**src/rtl/cgra_pkg.sv**
```systemverilog
// Shared types and constants for the CGRA kernel dispatcher.
package cgra_pkg;

    localparam int DEF_KER_CONF_N_REG_LOG2 = 4;
    localparam int N_SLOTS_LOG2            = 1;

    typedef enum logic [2:0] {
        IDLE      = 3'd0,
        LOOKUP    = 3'd1,
        WAIT_CONF = 3'd2,
        ALLOC     = 3'd3,
        GRANT     = 3'd4
    } disp_state_e;

endpackage

```
**src/rtl/cgra_col_alloc.sv**
```systemverilog
// Combinational search for the lowest-index run of ncol_i contiguous free columns.
module cgra_col_alloc #(
    parameter int N_COL = 4
) (
    input  logic [N_COL-1:0] busy_i,
    input  logic [2:0]       ncol_i,
    output logic             found_o,
    output logic [N_COL-1:0] mask_o
);

    logic [N_COL-1:0] win;

    always_comb begin
        found_o = 1'b0;
        mask_o  = '0;
        win     = '0;
        for (int s = 0; s < N_COL; s++) begin
            for (int b = 0; b < N_COL; b++)
                win[b] = (b >= s) && (b < s + int'(ncol_i));
            // a window running off the top edge is not a legal placement
            if (!found_o && ncol_i != 3'd0 && (s + int'(ncol_i) <= N_COL) &&
                ((busy_i & win) == '0)) begin
                found_o = 1'b1;
                mask_o  = win;
            end
        end
    end

endmodule

```
**src/rtl/cgra_ker_dispatcher.sv**
```systemverilog
// Kernel dispatcher: picks a request slot round-robin, reads the kernel's column
// count, allocates contiguous free columns and issues a one-cycle grant.
module cgra_ker_dispatcher
    import cgra_pkg::*;
#(
    parameter int N_COL               = 4,
    parameter int N_SLOTS             = 2,
    parameter int KER_CONF_N_REG_LOG2 = DEF_KER_CONF_N_REG_LOG2
) (
    input  logic                                    clk_i,
    input  logic                                    rst_ni,
    input  logic [N_SLOTS-1:0][KER_CONF_N_REG_LOG2-1:0] ker_id_i,
    input  logic [N_COL-1:0]                        col_status_i,
    output logic                                    conf_req_o,
    output logic [KER_CONF_N_REG_LOG2-1:0]          conf_addr_o,
    input  logic [2:0]                              conf_ncol_i,
    output logic [N_COL-1:0]                        acc_req_o,
    output logic                                    acc_ack_o,
    output logic [N_SLOTS_LOG2-1:0]                 c_id_req_clear_o,
    output logic [N_COL-1:0]                        col_start_o,
    output logic [KER_CONF_N_REG_LOG2-1:0]          start_ker_id_o,
    input  logic [N_COL-1:0]                        col_done_i,
    output logic [N_COL-1:0]                        acc_end_o,
    output logic                                    err_o
);

    disp_state_e                    state_q, state_d;
    logic [N_SLOTS_LOG2-1:0]        slot_q, slot_d, rr_q, rr_d, idx;
    logic [KER_CONF_N_REG_LOG2-1:0] id_q, id_d;
    logic [2:0]                     ncol_q, ncol_d;
    logic [N_COL-1:0]               mask_q, mask_d, pend_q, acc_end_q;
    logic [N_COL-1:0]               alloc_mask;
    logic                           alloc_found, hit, req_live, ncol_bad, fire;

    // pend_q covers the cycle before col_status_i reflects the last grant
    cgra_col_alloc #(.N_COL(N_COL)) u_alloc (
        .busy_i  (col_status_i | pend_q),
        .ncol_i  (ncol_q),
        .found_o (alloc_found),
        .mask_o  (alloc_mask)
    );

    assign req_live  = (ker_id_i[slot_q] != '0);
    assign ncol_bad  = (ncol_q == 3'd0) || (int'(ncol_q) > N_COL);
    assign acc_end_o = acc_end_q;

    always_ff @(posedge clk_i or negedge rst_ni) begin
        if (!rst_ni) begin
            state_q   <= IDLE;
            slot_q    <= '0;
            rr_q      <= '0;
            id_q      <= '0;
            ncol_q    <= '0;
            mask_q    <= '0;
            pend_q    <= '0;
            acc_end_q <= '0;
        end else begin
            state_q   <= state_d;
            slot_q    <= slot_d;
            rr_q      <= rr_d;
            id_q      <= id_d;
            ncol_q    <= ncol_d;
            mask_q    <= mask_d;
            pend_q    <= fire ? mask_q : '0;
            acc_end_q <= col_done_i;
        end
    end

    always_comb begin
        state_d          = state_q;
        slot_d           = slot_q;
        rr_d             = rr_q;
        id_d             = id_q;
        ncol_d           = ncol_q;
        mask_d           = mask_q;
        hit              = 1'b0;
        idx              = '0;
        fire             = 1'b0;
        conf_req_o       = 1'b0;
        conf_addr_o      = '0;
        acc_req_o        = '0;
        acc_ack_o        = 1'b0;
        c_id_req_clear_o = '0;
        col_start_o      = '0;
        start_ker_id_o   = '0;
        err_o            = 1'b0;
        unique case (state_q)
            IDLE: begin
                for (int i = 0; i < N_SLOTS; i++) begin
                    idx = N_SLOTS_LOG2'((int'(rr_q) + i) % N_SLOTS);
                    if (!hit && ker_id_i[idx] != '0) begin
                        hit    = 1'b1;
                        slot_d = idx;
                        id_d   = ker_id_i[idx];
                    end
                end
                if (hit) state_d = LOOKUP;
            end
            LOOKUP: begin
                conf_req_o  = 1'b1;
                conf_addr_o = id_q;
                state_d     = req_live ? WAIT_CONF : IDLE;
            end
            WAIT_CONF: begin
                ncol_d  = conf_ncol_i;
                state_d = req_live ? ALLOC : IDLE;
            end
            ALLOC: begin
                if (!req_live) begin
                    state_d = IDLE;
                end else if (ncol_bad) begin
                    err_o   = 1'b1;
                    mask_d  = '0;
                    state_d = GRANT;
                end else if (alloc_found) begin
                    mask_d  = alloc_mask;
                    state_d = GRANT;
                end
            end
            GRANT: begin
                // hold off while an end is landing so status never sees both at once
                if (acc_end_q == '0) begin
                    fire             = 1'b1;
                    acc_ack_o        = 1'b1;
                    acc_req_o        = mask_q;
                    col_start_o      = mask_q;
                    c_id_req_clear_o = slot_q;
                    start_ker_id_o   = id_q;
                    rr_d             = N_SLOTS_LOG2'((int'(slot_q) + 1) % N_SLOTS);
                    state_d          = IDLE;
                end
            end
            default: state_d = IDLE;
        endcase
    end

endmodule

```
**config.mk**
```make
export PLATFORM = asap7
export DESIGN_NAME = cgra_ker_dispatcher
export DESIGN_NICKNAME = d
export VERILOG_FILES = /design/src/rtl/cgra_pkg.sv /design/src/rtl/cgra_col_alloc.sv /design/src/rtl/cgra_ker_dispatcher.sv
export SDC_FILE = /design/constraint.sdc
export NUM_CORES = 1
export LEC_CHECK = 0
export ABC_AREA = 1
export BUFFER_PORTS_ARGS = -buffer_cell BUFx2_ASAP7_75t_R
export CORE_MARGIN = 1.2
export CORE_UTILIZATION = 26
export CORNER = TC
export CTS_CLUSTER_SIZE = 10
export DETAILED_ROUTE_END_ITERATION = 10
export PLACE_DENSITY = 0.57
export SLEW_MARGIN = 5
export SYNTH_ARGS = -nofsm -noshare
export SYNTH_HDL_FRONTEND = slang
export SYNTH_SLANG_ARGS = --single-unit
```
**constraint.sdc**
```tcl
# times in ps, capacitances in fF
create_clock -name clk_i -period 950 [get_ports clk_i]
set_input_delay 142.5 -clock clk_i [delete_from_list [all_inputs] [get_ports clk_i]]
set_output_delay 142.5 -clock clk_i [all_outputs]
set_load 2 [all_outputs]
```
==> flow_summary_export.csv <==
group,metric,value,unit
floorplanning,number_of_i_o_pins,45,
status,run_status,"finished clean",
power,internal-power,0.0927,mW
global_routing,grt_max_degree,25,
finish,nets,299,
synthesis,synth_seq_cells,24,
global_routing,overflow,0,
clocking,cts_made_buffers,3,
critical_path,launch_point_of_the_worst_path,"state_q[2]",
sta,finClkSkew,4.53,ps
global_routing,total_global_route_track_usage,4.09,%
sta,hold_violations,0,
critical_path,timing.critical_path.fanout_max,9,
drt,avgRoutedWirePerCell,1.44,um
critical_path,worstReg2RegStart,"rr_q",
floorplanning,chipWidth,12.4,um
drt,drt_first_pass_iters,2,
worst_hold_path,hp-start,"mask_q[1]",
sta,slew_violations,0,
synthesis,synthMostInstantiatedCell,"INVx1",
synthesis,synth_top_cells_by_area,"DFFASRHQNx1, NAND2x1, OAI21x1",
finish,finalNonFillerCells,349,
drt,drt_wl_total,502,um
clocking,clock_tree.htree_level_count,1,
synthesis,synth_flop_cell,"DFFASRHQNx1",
finish,filler_cell_count,511,
sta,finalSetupViolCount,0,
critical_path,required_time_reported_for_the_critical_path_endpoint,808,ps
drt,final_antenna_net_count,0,
placement,place.port_buffers,44,
floorplanning,floorplan.core_area,96.1,um^2
critical_path,timing.setup.critical_path_class,"flip-flop to primary output",
sta,timing_worst_slew_pin_value,113,ps
drt,drt-initial-drc-count,14,
clocking,clock_tree_from_tritoncts,"built",
floorplanning,die_h,12.4,um
power,seqPwrFrac,28.6,%
critical_path,timing.critical_path.arrival,294,ps
worst_hold_path,hold-path-cell-count,1,
sta,layout_min_cycle_time,436,ps
clocking,clkTransAtPathRegs,40,ps
drt,vias,1885,
power,power.clock.fraction,8.7,%
synthesis,async_set_reset_flop_share_out_of_synthesis,100,%
power,p_switching,0.0888,mW
clocking,clk-insertion-delay-late,49,ps
flow_run,maxCapViolCount,0,
synthesis,synth.yosys.seq_area_share,35.3,%
placement,dpl.hpwl,422,um
synthesis,synth_area_per_cell,0.118,um^2
sta,layout_worst_path_cycle_share,45.9,%
critical_path,reg2reg_setup_slack,590,ps
critical_path,ff2ff_path_depth,9,
power,power-per-cell-area,5770,nW/um^2
floorplanning,placementRows,36,
sta,unrepaired_setup_endpoints_after_global_routing,"no",
clocking,postCtsSetupRepairBufs,0,
critical_path,critical_path.startpoint_type,"flip-flop",
drt,vias_per_cell,5.40,
global_routing,grt_first_pass_wirelength,815,um
worst_hold_path,worst_hold_path_endpoint,"mask_q[1]",
floorplanning,start_util,26.8,%
floorplanning,fp.dieArea,153,um^2
placement,finalWeightedCongestion,0.519,
worst_hold_path,min-delay-path-class,"flip-flop to flip-flop",
power,power_frac_comb,62.7,%
sta,fmaxAchievable,2.29,GHz
clocking,clock_tree.root_cell,"BUFx2",
critical_path,worst_setup_path_end_kind,"primary output",
clocking,cts_resized,0,
synthesis,synth_largest_area_cell,"DFFASRHQNx1",
placement,placed_insts,345,
global_routing,grt_pass1_vias,1864,
clocking,ctsLongestPathBuffers,2,
power,leakage,20.4,nW
synthesis,synth.cell_area,25.8,um^2
synthesis,synth_cells,218,
synthesis,synth_commonest_cells,"INVx1, NAND2x1, DFFASRHQNx1",
finish,drive_above_1_share,27.1,%
clocking,clock-sinks,24,
finish,antenna_cells,0,
clocking,cts_hold_buf,0,
drt,drc,0,
critical_path,timing.rr.end,"id_q[2]",
sta,fin_setup_tns,0,ps
power,power.switching_fraction,48.9,%
power,irDropWorstVdd,1.89,mV
synthesis,synth.top_cell.area_share,35.3,%
sta,maxSlewHeadroom,64.6,%
synthesis,ys_warn_count,1,
synthesis,yosysUniqueCellTypes,27,
finish,area.growth.synth_to_final,22.1,%
## area by class of cell
type | instances | area (um^2) | share of cell area (%)
multi-input cells | 137 | 13.6 | 43.4
inverters | 44 | 1.97 | 6.26
well taps | 72 | 2.10 | 6.67
tie cells | 24 | 1.05 | 3.34
repair buffers | 44 | 3.21 | 10.2
clock buffers | 4 | 0.394 | 1.25
flip-flops and latches | 24 | 9.10 | 28.9
## per-layer routing
layer	track usage, %	vias up	part of all wire [%]	routed length [um]
M1	-	762	-	-
M5	0.896	0	3.6	18
M4	1.53	31	7.2	36
M2	8.86	1016	39	194
M7	0	-	0	0
M6	0	0	0	0
M3	8.53	76	50	253
## layout by cell type, fill, tap and decap left out
master	count
AND2x2	14
AND3x1	11
AND4x1	2
AO21x1	14
AO21x2	1
AOI211x1	1
AOI21x1	8
BUFx2	47
BUFx8	1
DFFASRHQNx1	24
INVx1	41
INVx2	3
NAND2x1	28
NAND2x2	1
NAND3x1	2
NOR2x1	20
NOR2x2	1
NOR3x1	3
OA21x2	5
OAI21x1	17
OR3x1	5
OR4x1	1
TIEHIx1	24
XOR2x1	1
XOR2x2	2
## flip-flops by register name, summed over array words and instances, names as in the netlist
name and flops:
acc_end_o 4, id_q 4, mask_q 4, ncol_q 3
pend_q 4, rr_q 1, slot_q 1, state_q 3
## power groups by stage
stage	clock (mW)	combinational, mW	sequential, mW
final	0.0158	0.114	0.0519
after CTS	0.0163	0.115	0.0520
after global routing	0.0171	0.121	0.0529
after global placement	0	0.114	0.0528
after detailed placement	0	0.115	0.0530
after floorplan	0	0.111	0.0469
## through the flow
step                instance area [um^2]  total power [mW]  worst slack, ps  hold WS (ps)  utilization [%]
floorplan                           26.8             0.158              568          56.8                -
global placement                    31.1             0.167              520          58.4             32.3
detailed placement                  31.1             0.168              518          58.9             32.3
CTS                                 31.5             0.183              510          56.9             32.8
global route                        31.5             0.191              498          59.4             32.8
finish                              31.5             0.182              514          55.8             32.8
## kinds of logic after synthesis
group,synth area share [%]
AND/OR/NAND/NOR,31.9
buffers and inverters,11.5
AO/OA/AOI/OAI,19.1
flip-flops,35.3
XOR/XNOR,1.92
other,0.170
## worst max path at each step
| stage | to | slack (ps) | cells after the start |
|---|---|---|---|
| after CTS | acc_req_o[1] | 510 | 6 |
| after global placement | err_o | 520 | 6 |
| after global routing | acc_req_o[1] | 498 | 6 |
| after detailed placement | err_o | 518 | 6 |
| final | acc_req_o[1] | 514 | 6 |
| after floorplan | err_o | 568 | 4 |
## worst max-delay path, stage by stage, from the launching register on
cell and delay, ps:
DFFASRHQNx1 77, INVx1 24, AND3x1 54, AND2x2 30, INVx1 14, NOR2x1 18
BUFx2 26
Note: power is estimated with default switching activity, not from simulation.
